`config.mk`:
```
export PLATFORM = asap7
export DESIGN_NAME = ov7670_capture_flat
export DESIGN_NICKNAME = d
export VERILOG_FILES = /design/src/rtl/ov7670_pkg.sv /design/src/rtl/ov7670_capture_if.sv /design/src/rtl/ov7670_capture.sv /design/src/flat_wrapper.sv
export SDC_FILE = /design/constraint.sdc
export NUM_CORES = 1
export LEC_CHECK = 0
export BUFFER_PORTS_ARGS = -buffer_cell BUFx4_ASAP7_75t_R
export CORE_ASPECT_RATIO = 0.9
export CORE_MARGIN = 1.5
export CORE_UTILIZATION = 55
export CORNER = TC
export CTS_CLUSTER_SIZE = 16
export DETAILED_ROUTE_END_ITERATION = 10
export PLACE_DENSITY = 0.87
export SKIP_LAST_GASP = 1
export SYNTH_ARGS = -nofsm -noshare
export SYNTH_HDL_FRONTEND = slang
export SYNTH_SLANG_ARGS = --single-unit
```
`constraint.sdc`:
```
# times in ps, capacitances in fF
create_clock -name pclk -period 320 [get_ports pclk]
set_clock_uncertainty 20 [all_clocks]
set_input_delay 64 -clock pclk [delete_from_list [all_inputs] [get_ports pclk]]
set_output_delay 64 -clock pclk [all_outputs]
set_load 1 [all_outputs]
```
`src/rtl/ov7670_pkg.sv`:
```
// Shared definitions for the OV7670 capture, VGA scan-out and LeNet stages.
// Frame geometry defaults, capture FSM states and small counter helpers.
package ov7670_pkg;

    typedef enum logic [1:0] {
        WAIT_VS,
        WAIT_FRAME,
        ACTIVE,
        HOLD
    } cap_state_t;

    localparam int H_RES_DEF = 640;
    localparam int V_RES_DEF = 480;
    localparam int FB_DEPTH  = H_RES_DEF * V_RES_DEF;
    localparam int FB_ADDR_W = $clog2(FB_DEPTH);
    localparam int CNT_W     = 10;

    // Saturating increment: the counter parks at lim instead of wrapping.
    function automatic logic [CNT_W-1:0] sat_inc(input logic [CNT_W-1:0] v,
                                                 input logic [CNT_W-1:0] lim);
        return (v < lim) ? v + CNT_W'(1) : v;
    endfunction

endpackage

```
`src/rtl/ov7670_capture_if.sv`:
```
// Camera byte stream in, frame-buffer write port and frame status out.
// master = camera/controller side, slave = capture block.
interface ov7670_capture_if #(
    parameter int ADDR_W   = ov7670_pkg::FB_ADDR_W,
    parameter int PIX_BITS = 4
);
    logic                vsync;
    logic                href;
    logic [7:0]          din;
    logic                freeze;
    logic [ADDR_W-1:0]   wr_addr;
    logic [PIX_BITS-1:0] wr_pixel;
    logic                wr_en;
    logic                frame_done;
    logic                frame_full;
    logic                frozen;

    modport master (
        output vsync, href, din, freeze,
        input  wr_addr, wr_pixel, wr_en, frame_done, frame_full, frozen
    );

    modport slave (
        input  vsync, href, din, freeze,
        output wr_addr, wr_pixel, wr_en, frame_done, frame_full, frozen
    );
endinterface

```
`src/rtl/ov7670_capture.sv`:
```
// OV7670 capture: keeps the luma byte of each pixel pair and writes its top bits
// into the frame buffer at line*H_RES+column, with optional freeze on frame end.
module ov7670_capture
    import ov7670_pkg::*;
#(
    parameter int H_RES        = H_RES_DEF,
    parameter int V_RES        = V_RES_DEF,
    parameter int ADDR_W       = FB_ADDR_W,
    parameter int PIX_BITS     = 4,
    parameter bit LUMA_PHASE   = 1'b0,
    parameter bit VSYNC_ACTIVE = 1'b1
) (
    input  logic              pclk,
    input  logic              rst,
    ov7670_capture_if.slave   cam
);

    localparam logic [CNT_W-1:0]  H_MAX     = CNT_W'(H_RES);
    localparam logic [CNT_W-1:0]  V_MAX     = CNT_W'(V_RES);
    localparam logic [ADDR_W-1:0] LINE_STEP = ADDR_W'(H_RES);

    logic                vs_q;
    logic                hr_q;
    logic                hr_qq;
    logic [PIX_BITS-1:0] d_q;

    cap_state_t          state;
    logic [CNT_W-1:0]    hcnt;
    logic [CNT_W-1:0]    vcnt;
    logic [ADDR_W-1:0]   line_base;
    logic                phase;
    logic                line_en;

    logic                vs_act;
    logic                hr_rise;
    logic                hr_fall;
    logic                in_line;
    logic                line_end;
    logic [CNT_W-1:0]    vcnt_nxt;

    assign vs_act   = (vs_q == VSYNC_ACTIVE);
    assign hr_rise  = hr_q & ~hr_qq;
    assign hr_fall  = ~hr_q & hr_qq;
    // A line counts only if href rose inside ACTIVE with vsync idle, so an href
    // that began during the vsync pulse never produces writes or line steps.
    assign in_line  = hr_q & (line_en | hr_rise) & ~vs_act;
    assign line_end = hr_fall & line_en;
    assign vcnt_nxt = line_end ? sat_inc(vcnt, V_MAX) : vcnt;

    always_ff @(posedge pclk or posedge rst) begin
        if (rst) begin
            vs_q           <= 1'b0;
            hr_q           <= 1'b0;
            hr_qq          <= 1'b0;
            d_q            <= '0;
            state          <= WAIT_VS;
            hcnt           <= '0;
            vcnt           <= '0;
            line_base      <= '0;
            phase          <= 1'b0;
            line_en        <= 1'b0;
            cam.wr_en      <= 1'b0;
            cam.wr_addr    <= '0;
            cam.wr_pixel   <= '0;
            cam.frame_done <= 1'b0;
            cam.frame_full <= 1'b0;
            cam.frozen     <= 1'b0;
        end else begin
            vs_q  <= cam.vsync;
            hr_q  <= cam.href;
            hr_qq <= hr_q;
            d_q   <= cam.din[7 -: PIX_BITS];

            cam.wr_en      <= 1'b0;
            cam.frame_done <= 1'b0;

            case (state)
                WAIT_VS: begin
                    if (vs_act)
                        state <= WAIT_FRAME;
                end

                WAIT_FRAME: begin
                    if (!vs_act) begin
                        state     <= ACTIVE;
                        line_base <= '0;
                        hcnt      <= '0;
                        vcnt      <= '0;
                        phase     <= 1'b0;
                        line_en   <= 1'b0;
                    end
                end

                ACTIVE: begin
                    if (in_line) begin
                        phase   <= ~phase;
                        line_en <= 1'b1;
                        if (phase == LUMA_PHASE && hcnt < H_MAX && vcnt < V_MAX) begin
                            cam.wr_en    <= 1'b1;
                            cam.wr_addr  <= line_base + ADDR_W'(hcnt);
                            cam.wr_pixel <= d_q;
                        end
                        if (phase)
                            hcnt <= sat_inc(hcnt, H_MAX);
                    end else if (line_end) begin
                        vcnt    <= vcnt_nxt;
                        hcnt    <= '0;
                        phase   <= 1'b0;
                        line_en <= 1'b0;
                        if (vcnt < V_MAX)
                            line_base <= line_base + LINE_STEP;
                    end

                    // Line accounting above lands in the same cycle, so frame_full
                    // sees a line whose href fell together with the vsync rise.
                    if (vs_act) begin
                        cam.frame_done <= 1'b1;
                        cam.frame_full <= (vcnt_nxt == V_MAX);
                        if (cam.freeze) begin
                            state      <= HOLD;
                            cam.frozen <= 1'b1;
                        end else begin
                            state      <= WAIT_FRAME;
                        end
                    end
                end

                HOLD: begin
                    if (!cam.freeze && vs_act) begin
                        state      <= WAIT_FRAME;
                        cam.frozen <= 1'b0;
                    end
                end

                default: state <= WAIT_VS;
            endcase
        end
    end

endmodule

```
`src/flat_wrapper.sv`:
```
// flat-port wrapper written by rule: the top's interface ports become plain ports
module ov7670_capture_flat import ov7670_pkg::*;
#(
    parameter int H_RES        = H_RES_DEF,
    parameter int V_RES        = V_RES_DEF,
    parameter int ADDR_W       = FB_ADDR_W,
    parameter int PIX_BITS     = 4,
    parameter bit LUMA_PHASE   = 1'b0,
    parameter bit VSYNC_ACTIVE = 1'b1
)
  (pclk, rst, cam_vsync, cam_href, cam_din, cam_freeze, cam_wr_addr, cam_wr_pixel, cam_wr_en, cam_frame_done, cam_frame_full, cam_frozen);
  ov7670_capture_if #(.ADDR_W(ADDR_W), .PIX_BITS(PIX_BITS)) cam_i ();
  input  logic pclk;
  input  logic rst;
  input wire logic [$bits(cam_i.vsync)-1:0] cam_vsync;
  input wire logic [$bits(cam_i.href)-1:0] cam_href;
  input wire logic [$bits(cam_i.din)-1:0] cam_din;
  input wire logic [$bits(cam_i.freeze)-1:0] cam_freeze;
  output wire logic [$bits(cam_i.wr_addr)-1:0] cam_wr_addr;
  output wire logic [$bits(cam_i.wr_pixel)-1:0] cam_wr_pixel;
  output wire logic [$bits(cam_i.wr_en)-1:0] cam_wr_en;
  output wire logic [$bits(cam_i.frame_done)-1:0] cam_frame_done;
  output wire logic [$bits(cam_i.frame_full)-1:0] cam_frame_full;
  output wire logic [$bits(cam_i.frozen)-1:0] cam_frozen;
  assign cam_i.vsync = cam_vsync;
  assign cam_i.href = cam_href;
  assign cam_i.din = cam_din;
  assign cam_i.freeze = cam_freeze;
  assign cam_wr_addr = cam_i.wr_addr;
  assign cam_wr_pixel = cam_i.wr_pixel;
  assign cam_wr_en = cam_i.wr_en;
  assign cam_frame_done = cam_i.frame_done;
  assign cam_frame_full = cam_i.frame_full;
  assign cam_frozen = cam_i.frozen;
  ov7670_capture #(.H_RES(H_RES), .V_RES(V_RES), .ADDR_W(ADDR_W), .PIX_BITS(PIX_BITS), .LUMA_PHASE(LUMA_PHASE), .VSYNC_ACTIVE(VSYNC_ACTIVE)) u_core (.pclk(pclk), .rst(rst), .cam(cam_i));
endmodule
```
==> metrics.md, run 1 <==
| Metric | Value |
|---|---|
| Status | finished, final reports clean |
| Fin. Hold Viols | 0 |
| Flop-to-flop setup slack | 8 ps |
| CP required | 353 ps |
| Final Setup Violations | 0 |
| Die width | 13.4 µm |
| CTS Buf Count | 9 |
| Hold Path End | u_core.d_q[3] |
| Via count | 3827 |
| Root buffer cell | BUFx2 |
| Vias in the first global route | 3526 |
| Crit path kind | flop to flop |
| Largest family of logic cells by synthesized area | simple AND/OR/NAND/NOR gates |
| # clock sinks | 70 |
| Static leakage | 51.6 nW |
| Post-synth top area share | 0.491 |
| Clock slew seen by the registers of the worst setup and hold paths | 46 ps |
| Total Routed Length | 941 µm |
| Slew Viols, Final | 0 |
| Reg2reg start | u_core.vcnt[6] |
| DRC Markers | 0 |
| Post-DP HPWL | 692 µm |
| Compound-Gate Fraction of Synth Area | 0.187 |
| Max_slew headroom | 0.605 |
| Min Tclk post-route | 312 ps |
| FP Rows | 34 |
| RSZ-0062 raised after global routing | no |
| Final ANT Viol Nets | 0 |
| Xor/xnor share of the synthesized area | 0.0326 |
| Die Y | 12.4 µm |
| Net Sw Frac | 0.356 |
| Antenna Cells | 0 |
| Initial DRC count | 65 |
| Net Sw Power | 201 µW |
| Max-cap viol count | 0 |
| CTS H-tree depth | 3 |
| Post-Syn Instances | 367 |
| Insertion delay to the later sink of the worst-skew pair | 69 ps |
| Comb pwr share | 0.316 |
| Most common cell in the netlist | DFFASRHQNx1 |
| Synth Flop Type | DFFASRHQNx1 |
| Clk pwr share | 0.264 |
| GPL Wtd Cong | 0.513 |
| Die area | 167 µm² |
| Simple-gate share of the synthesized area | 0.211 |
| Register bit total from synthesis | 70 |
| CTS Buffer Depth | 2 |
| Power Density | 8490 mW/mm² |
| DP Area | 63.6 µm² |
| Port Buffers | 35 |
| Adder-Cell Fraction of Synth Area | 0 |
| Via density | 6.56 |
| Avg Cell Area, Syn | 0.147 µm² |
| Initial core utilization | 0.565 |
| First-pass GRT wire length | 1.58 mm |
| Finished Core Util | 0.696 |
| Nature of the critical path endpoint | flop |
| Setup TNS | 0 ps |
| Post-synth cell types | 36 |
| Largest area contributor in the netlist | DFFASRHQNx1 |
| Worst-Margin Slew | 127 ps |
| Synth top cells by count | DFFASRHQNx1, INVx1, AO21x1, AND3x1, AND2x2 |
| Area grow syn2layout | 23.2% |
| Hold crit path type | primary input to flop |
| Worst VDD drop | 5.21 mV |
| GRT Overall Usage | 0.0711 |
| Register-to-Register Path Depth | 7 |
| Final net count | 523 |
| Arrival @ worst endpoint | 344 ps |
| Tcrit/Tclk final | 0.974 |
| Async set or reset register ratio after synthesis | 1.00 |
| Remaining Overflow, GRT | 0 |
| P_int | 364 µW |
| CTS tree | done |
| DRT Pass-1 Iters | 3 |
| F_max | 3210 MHz |
| Synthesized cell area | 54.0 µm² |
| WL/cell | 1.61 µm |
| Yosys synthesis warning count | 1 |
| Core box area | 95.7 µm² |
| Post-route design area | 66.6 µm² |
| I/O Pins | 40 |
| Sequential-to-total area share from yosys stat | 0.491 |
| Worst-path maximum fanout | 26 |
| Sequential share of power | 0.420 |
| Total power draw | 565 µW |
| CP Launch Type | flop |
| Synth area leaders | DFFASRHQNx1, AO21x1, INVx1 |
| Worst Min Path Start | cam_din[7] |
| R2R Path End | u_core.cam.wr_addr[4] |
| Hold Worst Slack | 8.96 ps |
| Largest net degree at the start of global routing | 62 |
| Worst hold path stage count | 3 |
| Layout cell share with drive strength beyond 1 | 0.330 |
[critical path, stage by stage (launching register included)]
cell         delay (ps)
DFFASRHQNx1          73
OR4x2                58
NAND2x2              24
OR5x2                36
INVx2                15
BUFx12f              25
NAND2x1              15
OA21x2               24
[cells in the final DEF (no fill, tap or decap), types with 9 or more instances in the layout]
master,n
AND2x2,20
AND3x1,25
AO21x1,31
BUFx2,24
BUFx3,25
BUFx4,35
DFFASRHQNx1,70
INVx1,54
NAND2x1,19
OA21x2,19
OAI21x1,18
OR3x1,19
OR4x1,9
TIEHIx1,70
[stage by stage]
stage | std cells | setup slack, ps
finish | 583 | 8.30
global route | 583 | 1.19
CTS | 581 | 0.634
detailed placement | 550 | 9.66
global placement | 550 | 13.1
floorplan | 436 | 15.2
[registers in the layout (all words and copies together), names as in the netlist]
name                   flops
u_core.cam.wr_en           1
u_core.vcnt               10
u_core.hcnt               10
u_core.d_q                 4
u_core.state               2
u_core.cam.wr_pixel        4
u_core.vs_act              1
u_core.hr_q                1
u_core.hr_qq               1
u_core.cam.frozen          1
u_core.line_en             1
u_core.cam.wr_addr        19
u_core.cam.frame_done      1
u_core.cam.frame_full      1
u_core.phase               1
u_core.line_base          12
[logic make-up after synthesis]
family                 count (synthesis)
AND/OR/NAND/NOR                      120
AO/OA/AOI/OAI                         91
buffers and inverters                 74
flip-flops                            70
XOR/XNOR                              11
other                                  1
[metal layers]
metal | global-route usage | routed length, µm | up-vias
M4 | 0.0207 | 88 | 25
M3 | 0.150 | 491 | 210
M2 | 0.158 | 344 | 2137
M5 | 0.0184 | 17 | 0
M7 | 0 | 0 | -
M1 | - | - | 1455
M6 | 0 | 0 | 0
[cell type report]
cell class / count / area, µm²
clock inverters: 7 / 0.919
inverters: 58 / 2.62
tie cells: 70 / 3.06
well taps: 68 / 1.98
multi-input cells: 222 / 23.3
fillers: 434 / 29.1
flip-flops and latches: 70 / 26.5
clock buffers: 9 / 0.656
repair buffers: 79 / 7.55
[worst max path at each step]
stage / start / endpoint / slack (ps) / cells after the start
floorplan: u_core.vs_act / u_core.cam.wr_addr[18] / 15 / 6
global placement: u_core.vcnt[7] / u_core.cam.wr_addr[4] / 13 / 7
detailed placement: u_core.vcnt[7] / u_core.cam.wr_addr[6] / 10 / 7
CTS: u_core.vcnt[7] / u_core.cam.wr_addr[6] / 0.6 / 7
global route: u_core.vcnt[6] / u_core.cam.wr_pixel[1] / 1 / 7
finish: u_core.vcnt[6] / u_core.cam.wr_addr[4] / 8 / 7
[power groups by stage]
stage	clock (mW)	combinational [mW]	sequential, mW
after CTS	0.151	0.179	0.238
after global placement	0	0.173	0.244
after global routing	0.160	0.189	0.240
final	0.149	0.178	0.238
after floorplan	0	0.113	0.242
after detailed placement	0	0.175	0.245
[what timing repair did]
action,in CTS,in global routing
setup buffers,0,2
hold buffers,15,0
hold endpoints to repair,16,0
gates resized for setup,0,3
endpoints found under the setup margin,0,13
No activity file was read; power rests on OpenSTA's default activity.
==> run 2: changes to the inputs <==
--- a/config.mk
+++ b/config.mk
@@ -5,14 +5,15 @@
 export SDC_FILE = /design/constraint.sdc
 export NUM_CORES = 1
 export LEC_CHECK = 0
+export ABC_AREA = 1
 export BUFFER_PORTS_ARGS = -buffer_cell BUFx4_ASAP7_75t_R
 export CORE_ASPECT_RATIO = 0.9
-export CORE_MARGIN = 1.5
+export CORE_MARGIN = 3
 export CORE_UTILIZATION = 55
 export CORNER = TC
 export CTS_CLUSTER_SIZE = 16
 export DETAILED_ROUTE_END_ITERATION = 10
-export PLACE_DENSITY = 0.87
+export PLACE_DENSITY = 0.86
 export SKIP_LAST_GASP = 1
 export SYNTH_ARGS = -nofsm -noshare
 export SYNTH_HDL_FRONTEND = slang
==> run 2 against run 1 <==
  * Non-clock buffer count grew 2
  * Design area grew 3.3%
  * Utilization grew 1.6 points
  * Flip-flop and latch count is the same
  * Sequential share of layout area shrank 1.3 points
  * Via count shrank 5.5%
  * Total power shrank 4.4%
  * Critical endpoint is now u_core.hcnt[7]
  * Largest cell class unchanged
==> metrics.md, run 2 <==
| Metric | Value |
|---|---|
| Status | finished, final reports clean (unchanged) |
| Slew Viols, Final | 0 (unchanged) |
| Largest regs | u_core.cam.wr_addr (19), u_core.line_base (12) (unchanged) |
| Worst-Margin Slew | 107 ps (was 127 ps) |
| Synthesized cell area | 55.3 µm² (was 54.0 µm²) |
| Die Y | 15.5 µm (was 12.4 µm) |
| Vias in the first global route | 3390 (was 3526) |
| Initial DRC count | 54 (was 65) |
| Yosys synthesis warning count | 1 (unchanged) |
| Worst setup path end | u_core.hcnt[7] (was u_core.cam.wr_addr[4]) |
| DRC Markers | 0 (unchanged) |
| Die area | 257 µm² (was 167 µm²) |
| Via count | 3617 (was 3827) |
| GRT Overall Usage | 0.0462 (was 0.0711) |
| DRT Pass-1 Iters | 4 (was 3) |
| CTS tree | done (unchanged) |
| Most common cell in the netlist | INVx1 (was DFFASRHQNx1) |
| Sequential-to-total area share from yosys stat | 0.479 (was 0.491) |
| Reg2reg start | u_core.state[0] (was u_core.vcnt[6]) |
| Setup crit start | u_core.state[0] (was u_core.vcnt[6]) |
| Clock slew seen by the registers of the worst setup and hold paths | 39 ps (was 46 ps) |
| Final ANT Viol Nets | 0 (unchanged) |
| I/O Pins | 40 (unchanged) |
| Post-DP HPWL | 744 µm (was 692 µm) |
| Net Sw Power | 195 µW (was 201 µW) |
| Async set or reset register ratio after synthesis | 1.00 (unchanged) |
| Post-Syn Instances | 385 (was 367) |
| Register bit total from synthesis | 70 (unchanged) |
| Post-route design area | 68.8 µm² (was 66.6 µm²) |
| Insertion delay to the later sink of the worst-skew pair | 66 ps (was 69 ps) |
| P_int | 346 µW (was 364 µW) |
| Avg Cell Area, Syn | 0.144 µm² (was 0.147 µm²) |
| Hold crit path type | primary input to flop (unchanged) |
| Crit path kind | flop to flop (unchanged) |
| F_max | 3150 MHz (was 3210 MHz) |
| Total power draw | 540 µW (was 565 µW) |
| Initial core utilization | 0.573 (was 0.565) |
| Total Routed Length | 977 µm (was 941 µm) |
| Synth area leaders | DFFASRHQNx1, NOR2x1, INVx1 (was DFFASRHQNx1, AO21x1, INVx1) |
| Comb pwr share | 0.289 (was 0.316) |
| Static leakage | 54.6 nW (was 51.6 nW) |
| Synth top cells by count | INVx1, DFFASRHQNx1, NOR2x1, AO21x1, NAND2x1 (was DFFASRHQNx1, INVx1, AO21x1, AND3x1, AND2x2) |
| CTS Buffer Depth | 2 (unchanged) |
| # clock sinks | 70 (unchanged) |
| Setup TNS | 0 ps (unchanged) |
| R2R Path End | u_core.hcnt[7] (was u_core.cam.wr_addr[4]) |
| CTS Buf Count | 9 (unchanged) |
| Largest net degree at the start of global routing | 47 (was 62) |
| Power Density | 7850 mW/mm² (was 8490 mW/mm²) |
| Largest area contributor in the netlist | DFFASRHQNx1 (unchanged) |
| First-pass GRT wire length | 1.60 mm (was 1.58 mm) |
| Port Buffers | 35 (unchanged) |
| CP required | 349 ps (was 353 ps) |
| Net Sw Frac | 0.360 (was 0.356) |
| Fin. Hold Viols | 0 (unchanged) |
| Antenna Cells | 0 (unchanged) |
| Nature of the critical path endpoint | flop (unchanged) |
| Area grow syn2layout | 24.3% (was 23.2%) |
| Die width | 16.6 µm (was 13.4 µm) |
| Sequential share of power | 0.412 (was 0.420) |
| Min Tclk post-route | 317 ps (was 312 ps) |
| RSZ-0062 raised after global routing | yes (was no) |
| Max-cap viol count | 0 (unchanged) |
| Remaining Overflow, GRT | 0 (unchanged) |
| Post-synth cell types | 35 (was 36) |
| Arrival @ worst endpoint | 346 ps (was 344 ps) |
| WL/cell | 1.60 µm (was 1.61 µm) |
| GPL Wtd Cong | 0.542 (was 0.513) |
| Flop-to-flop setup slack | 3 ps (was 8 ps) |
| FILL cells | 443 (was 434) |
| Final net count | 551 (was 523) |
| DP Area | 64.8 µm² (was 63.6 µm²) |
| Tcrit/Tclk final | 0.992 (was 0.974) |
| Synth Flop Type | DFFASRHQNx1 (unchanged) |
| Layout cell share with drive strength beyond 1 | 0.315 (was 0.330) |
| Finished Core Util | 0.712 (was 0.696) |
| Biggest register | u_core.cam.wr_addr (unchanged) |
| Post-synth top area share | 0.479 (was 0.491) |
| Final Setup Violations | 0 (unchanged) |
| Pre-CTS setup slack | 8.71 ps (was 9.66 ps) |
| Root buffer cell | BUFx2 (unchanged) |
| Register-to-Register Path Depth | 9 (was 7) |
| PnR worst setup slack | 2.70 ps (was 8.30 ps) |
| Worst VDD drop | 4.72 mV (was 5.21 mV) |
| Core box area | 96.7 µm² (was 95.7 µm²) |
| Worst-path maximum fanout | 7 (was 26) |
| Commonest cells after routing, fill and taps aside | INVx1, DFFASRHQNx1, TIEHIx1 (was DFFASRHQNx1, TIEHIx1, INVx1) |
| Max_slew headroom | 0.666 (was 0.605) |
| Via density | 5.92 (was 6.56) |
| FP Rows | 34 (unchanged) |
| Clk pwr share | 0.299 (was 0.264) |
| CP Launch Type | flop (unchanged) |
| CTS H-tree depth | 3 (unchanged) |
| Number of flip-flops in the largest register | 19 (unchanged) |
run 2: cell types whose count changed after synthesis, moves of 6 or more:
cell / before / now
OAI22x1: 0 / 6
AND3x1: 25 / 8
NOR2x2: 0 / 6
XOR2x2: 5 / 13
OA211x2: 6 / 0
OR3x1: 19 / 4
OA21x2: 19 / 13
NOR2x1: 6 / 48
OR4x1: 9 / 0
AOI21x1: 5 / 13
NAND2x1: 19 / 26
INVx1: 56 / 71
run 2: per-layer routing:
layer / global-route usage / share of wire / wire [µm]
M2: 0.105 / 0.40 / 395
M3: 0.0931 / 0.50 / 492
M4: 0.0151 / 0.072 / 70
M5: 0.0104 / 0.019 / 19
M6: 0 / 0 / 0
M7: 0 / 0 / 0
run 2: what timing repair did:
action / in CTS / in global routing
setup endpoints to repair: 0 / 28
resized for setup: 0 / 4
hold buffers: 14 / 0
setup buffers: 0 / 15
hold endpoints to repair: 10 / 0
run 2: worst max-delay path, cell delays in order (launching register included):
cell and delay, ps:
DFFASRHQNx1 75, INVx3 18, NOR2x2 16, AND3x4 34, BUFx3 26, NAND3x2 30
AOI21x1 23, NAND2x1 28, NAND2x1 15, NOR2x1 11
run 2: power by group through the flow:
| stage | clock network, mW | logic, mW | registers, mW |
|---|---|---|---|
| 2_1_floorplan | 0 | 0.103 | 0.229 |
| 3_3_place_gp | 0 | 0.147 | 0.229 |
| 3_5_place_dp | 0 | 0.150 | 0.230 |
| 4_1_cts | 0.163 | 0.153 | 0.223 |
| 5_1_grt | 0.172 | 0.166 | 0.224 |
| 6_report | 0.162 | 0.156 | 0.223 |
run 2: cells by family after synthesis:
logic type / Yosys count / share of synthesized area
fa+ha+maj: 1 / 0.00237
compound gates: 92 / 0.179
simple gates: 123 / 0.220
xor+xnor: 14 / 0.0406
other cells: 1 / 0.000790
buf+inv: 84 / 0.0774
flops: 70 / 0.479
run 2: final cells by class:
type | instances | area (µm²) | share of cell area
well taps | 68 | 1.98 | 0.0288
clock buffers | 11 | 1.04 | 0.0150
clock inverters | 5 | 0.496 | 0.00720
flip-flops and latches | 70 | 26.5 | 0.386
repair buffers | 81 | 7.63 | 0.111
tie cells | 70 | 3.06 | 0.0445
multi-input cells | 230 | 24.6 | 0.358
inverters | 76 | 3.46 | 0.0502
run 2: worst min path at each step:
stage                            from             to  slack [ps]  depth (start not counted)
after global routing        cam_vsync  u_core.vs_act           5                          3
after CTS                    cam_href    u_core.hr_q          10                          3
after floorplan           u_core.hr_q   u_core.hr_qq          32                          1
after global placement    u_core.hr_q   u_core.hr_qq          34                          1
after detailed placement  u_core.hr_q   u_core.hr_qq          33                          1
final                       cam_vsync  u_core.vs_act          12                          3
run 2: metrics by stage:
stage | hold WS, ps | instances
3_5_place_dp | 33.3 | 566
6_report | 12.1 | 611
3_3_place_gp | 33.5 | 566
2_1_floorplan | 31.7 | 454
5_1_grt | 5.04 | 611
4_1_cts | 10.5 | 596
==> run 3: changes to the inputs <==
--- a/config.mk
+++ b/config.mk
@@ -9,11 +9,12 @@
 export BUFFER_PORTS_ARGS = -buffer_cell BUFx4_ASAP7_75t_R
 export CORE_ASPECT_RATIO = 0.9
 export CORE_MARGIN = 3
-export CORE_UTILIZATION = 55
+export CORE_UTILIZATION = 60
 export CORNER = TC
 export CTS_CLUSTER_SIZE = 16
 export DETAILED_ROUTE_END_ITERATION = 10
-export PLACE_DENSITY = 0.86
+export PLACE_DENSITY = 0.92
+export RECOVER_POWER = 25
 export SKIP_LAST_GASP = 1
 export SYNTH_ARGS = -nofsm -noshare
 export SYNTH_HDL_FRONTEND = slang
==> run 3 against run 2 <==
  * The run now ends with max-slew violations unresolved
  * Design area is 1.1% higher
  * Clock power is 3% lower
  * Setup slack better by 4.3 ps
  * Fmax is 1.4% higher
  * Register-to-register slack better by 4 ps
  * Sequential power hardly changed
  * Utilization is 8.6 points higher
  * Die area is 5.3% lower
  * Global-route usage is 0.47 points higher
  * Critical endpoint is now u_core.cam.wr_addr[14]
  * Largest cell class unchanged
==> metrics.md, run 3 (synthesized netlist as in run 2, its figures left out) <==
| Metric | Value |
|---|---|
| Status | complete, but fails checks (was finished, final reports clean) |
| Failing checks | max-slew violations |
| Post-DP HPWL | 760 µm (was 744 µm) |
| Max-cap viol count | 0 (unchanged) |
| DRT M2 WL | 383 µm (was 395 µm) |
| Worst-Margin Slew | 320 ps (was 107 ps) |
| Max_slew headroom | -0.000784 (was 0.666) |
| Root buffer cell | BUFx2 (unchanged) |
| Hold Path End | u_core.hr_q (was u_core.vs_act) |
| Vias in the first global route | 3458 (was 3390) |
| Port Buffers | 35 (unchanged) |
| DRC Markers | 0 (unchanged) |
| Total power draw | 538 µW (was 540 µW) |
| CTS Buf Count | 9 (unchanged) |
| CP max-delay cell | DFFASRHQNx1 (unchanged) |
| Worst Min Path Start | cam_href (was cam_vsync) |
| CTS H-tree depth | 3 (unchanged) |
| CP Launch Type | flop (unchanged) |
| Final Setup Violations | 0 (unchanged) |
| Finished Core Util | 0.797 (was 0.712) |
| Hold crit path type | primary input to flop (unchanged) |
| Arrival @ worst endpoint | 346 ps (about the same) |
| Via count | 3791 (was 3617) |
| Die width | 16.1 µm (was 16.6 µm) |
| First-pass GRT wire length | 1.66 mm (was 1.60 mm) |
| Initial DRC count | 105 (was 54) |
| GPL Wtd Cong | 0.561 (was 0.542) |
| Clock slew seen by the registers of the worst setup and hold paths | 44 ps (was 39 ps) |
| Crit path kind | flop to flop (unchanged) |
| Buffer and inverter count on the worst path | 0 (was 2) |
| Final net count | 553 (was 551) |
| Largest stage delay on the critical path | 87 ps (was 75 ps) |
| WL/cell | 1.75 µm (was 1.60 µm) |
| Die area | 244 µm² (was 257 µm²) |
| Fin. Hold Viols | 0 (unchanged) |
| Largest net degree at the start of global routing | 71 (was 47) |
| DP Area | 64.7 µm² (was 64.8 µm²) |
| Biggest register | u_core.cam.wr_addr (unchanged) |
| Nature of the critical path endpoint | flop (unchanged) |
| Worst-path maximum fanout | 7 (unchanged) |
| Die Y | 15.1 µm (was 15.5 µm) |
| Remaining Overflow, GRT | 0 (unchanged) |
| Register-to-Register Path Depth | 6 (was 9) |
| Min Tclk post-route | 313 ps (was 317 ps) |
| Via density | 6.22 (was 5.92) |
| Slew Viols, Final | 6 (was 0) |
| WL M4 | 92 µm (was 70 µm) |
| Static leakage | 55.0 nW (was 54.6 nW) |
| R2R Path End | u_core.cam.wr_addr[14] (was u_core.hcnt[7]) |
| Post-route design area | 69.6 µm² (was 68.8 µm²) |
| Cell family with most CP delay | flip-flops (was simple AND/OR/NAND/NOR gates) |
| DRT Pass-1 Iters | 4 (unchanged) |
| F_max | 3190 MHz (was 3150 MHz) |
| Tcrit/Tclk final | 0.978 (was 0.992) |
| Worst hold path stage count | 3 (unchanged) |
| Hold Worst Slack | 9.29 ps (was 12.1 ps) |
| I/O Pins | 40 (unchanged) |
| Flop-to-flop setup slack | 7 ps (was 3 ps) |
| CTS tree | done (unchanged) |
| Worst VDD drop | 7.04 mV (was 4.72 mV) |
| FP Rows | 32 (was 34) |
| Area grow syn2layout | 25.7% (was 24.3%) |
| Commonest cells after routing, fill and taps aside | INVx1, DFFASRHQNx1, TIEHIx1 (unchanged) |
| Commonest non-fill, non-tap cell in the layout | INVx1 |
| M3 routed WL | 572 µm (was 492 µm) |
| Critical path's most frequent cell | AO21x1 (was NAND2x1) |
| GRT Overall Usage | 0.0509 (was 0.0462) |
| CP required | 353 ps (was 349 ps) |
| Number of flip-flops in the largest register | 19 (unchanged) |
| Reg2reg start | u_core.line_base[7] (was u_core.state[0]) |
| Crit-path cells | NOR2x1 -> MAJx2 -> AO21x1 -> NAND2x2 -> XOR2x2 -> AO21x1 (was INVx3 -> NOR2x2 -> AND3x4 -> BUFx3 -> NAND3x2 -> AOI21x1 -> NAND2x1 -> NAND2x1 -> NOR2x1) |
| Largest regs | u_core.cam.wr_addr (19), u_core.line_base (12) (unchanged) |
| Core box area | 87.2 µm² (was 96.7 µm²) |
| Power Density | 7730 mW/mm² (was 7850 mW/mm²) |
| # clock sinks | 70 (unchanged) |
| Total Routed Length | 1.07 mm (was 977 µm) |
| CTS Buffer Depth | 2 (unchanged) |
| Initial core utilization | 0.634 (was 0.573) |
| Insertion delay to the later sink of the worst-skew pair | 68 ps (was 66 ps) |
| Antenna Cells | 0 (unchanged) |
| Final ANT Viol Nets | 0 (unchanged) |
| Layout cell share with drive strength beyond 1 | 0.314 (was 0.315) |
| Setup crit start | u_core.line_base[7] (was u_core.state[0]) |
run 3: changes by cell type in the layout (fill, tap and decap cells not counted), sizes merged:
cell,previous run,this run
INV,81,79
CKINVDC,0,4
run 3: worst min-delay path: cells and delay by family:
| kind | cells | cell delay (ps) |
|---|---|---|
| buffers and inverters | 3 | 56 |
run 3: worst max path at each step:
| stage | end | cells after the start |
|---|---|---|
| after CTS | u_core.cam.wr_addr[12] | 7 |
| after global placement | u_core.hcnt[7] | 9 |
| after global routing | u_core.cam.wr_addr[14] | 6 |
| after detailed placement | u_core.hcnt[7] | 9 |
| after floorplan | u_core.cam.frame_full | 9 |
| final | u_core.cam.wr_addr[14] | 6 |
run 3: metrics by stage:
stage                     cells  TNS (ps)  setup WS [ps]
after detailed placement    563         0           6.48
after global placement      563         0           12.6
after floorplan             454         0           17.3
after CTS                   593         0           1.40
final                       609         0           6.99
after global routing        609     -4.05          -3.41
run 3: routing by layer:
layer  global-route usage  part of all wire
M2                  0.110              0.36
M3                  0.110              0.54
M4                 0.0154             0.086
M5                0.00929             0.015
M6                      0           0.00094
M7                      0                 0
run 3: layout make-up:
class                           instances  area, µm²
Clock buffer                            9      0.656
Clock inverter                          7       1.62
Fill cell                             352       17.7
Inverter                               76       3.44
Multi-Input combinational cell        230       24.6
Sequential cell                        70       26.5
Tap cell                               64       1.87
Tie cell                               70       3.06
Timing Repair Buffer                   83       7.80
run 3: power breakdown:
group	internal (mW)	switching [mW]
combinational	0.0810	0.0767
sequential	0.204	0.0191
clock	0.0441	0.113
run 3: timing repair:
item	in CTS	in global routing
gates cloned	0	0
hold buffers	13	0
setup buffers	1	17
resized for setup	0	3
pin swaps	0	4
setup endpoints to repair	2	30
hold endpoints to repair	7	0
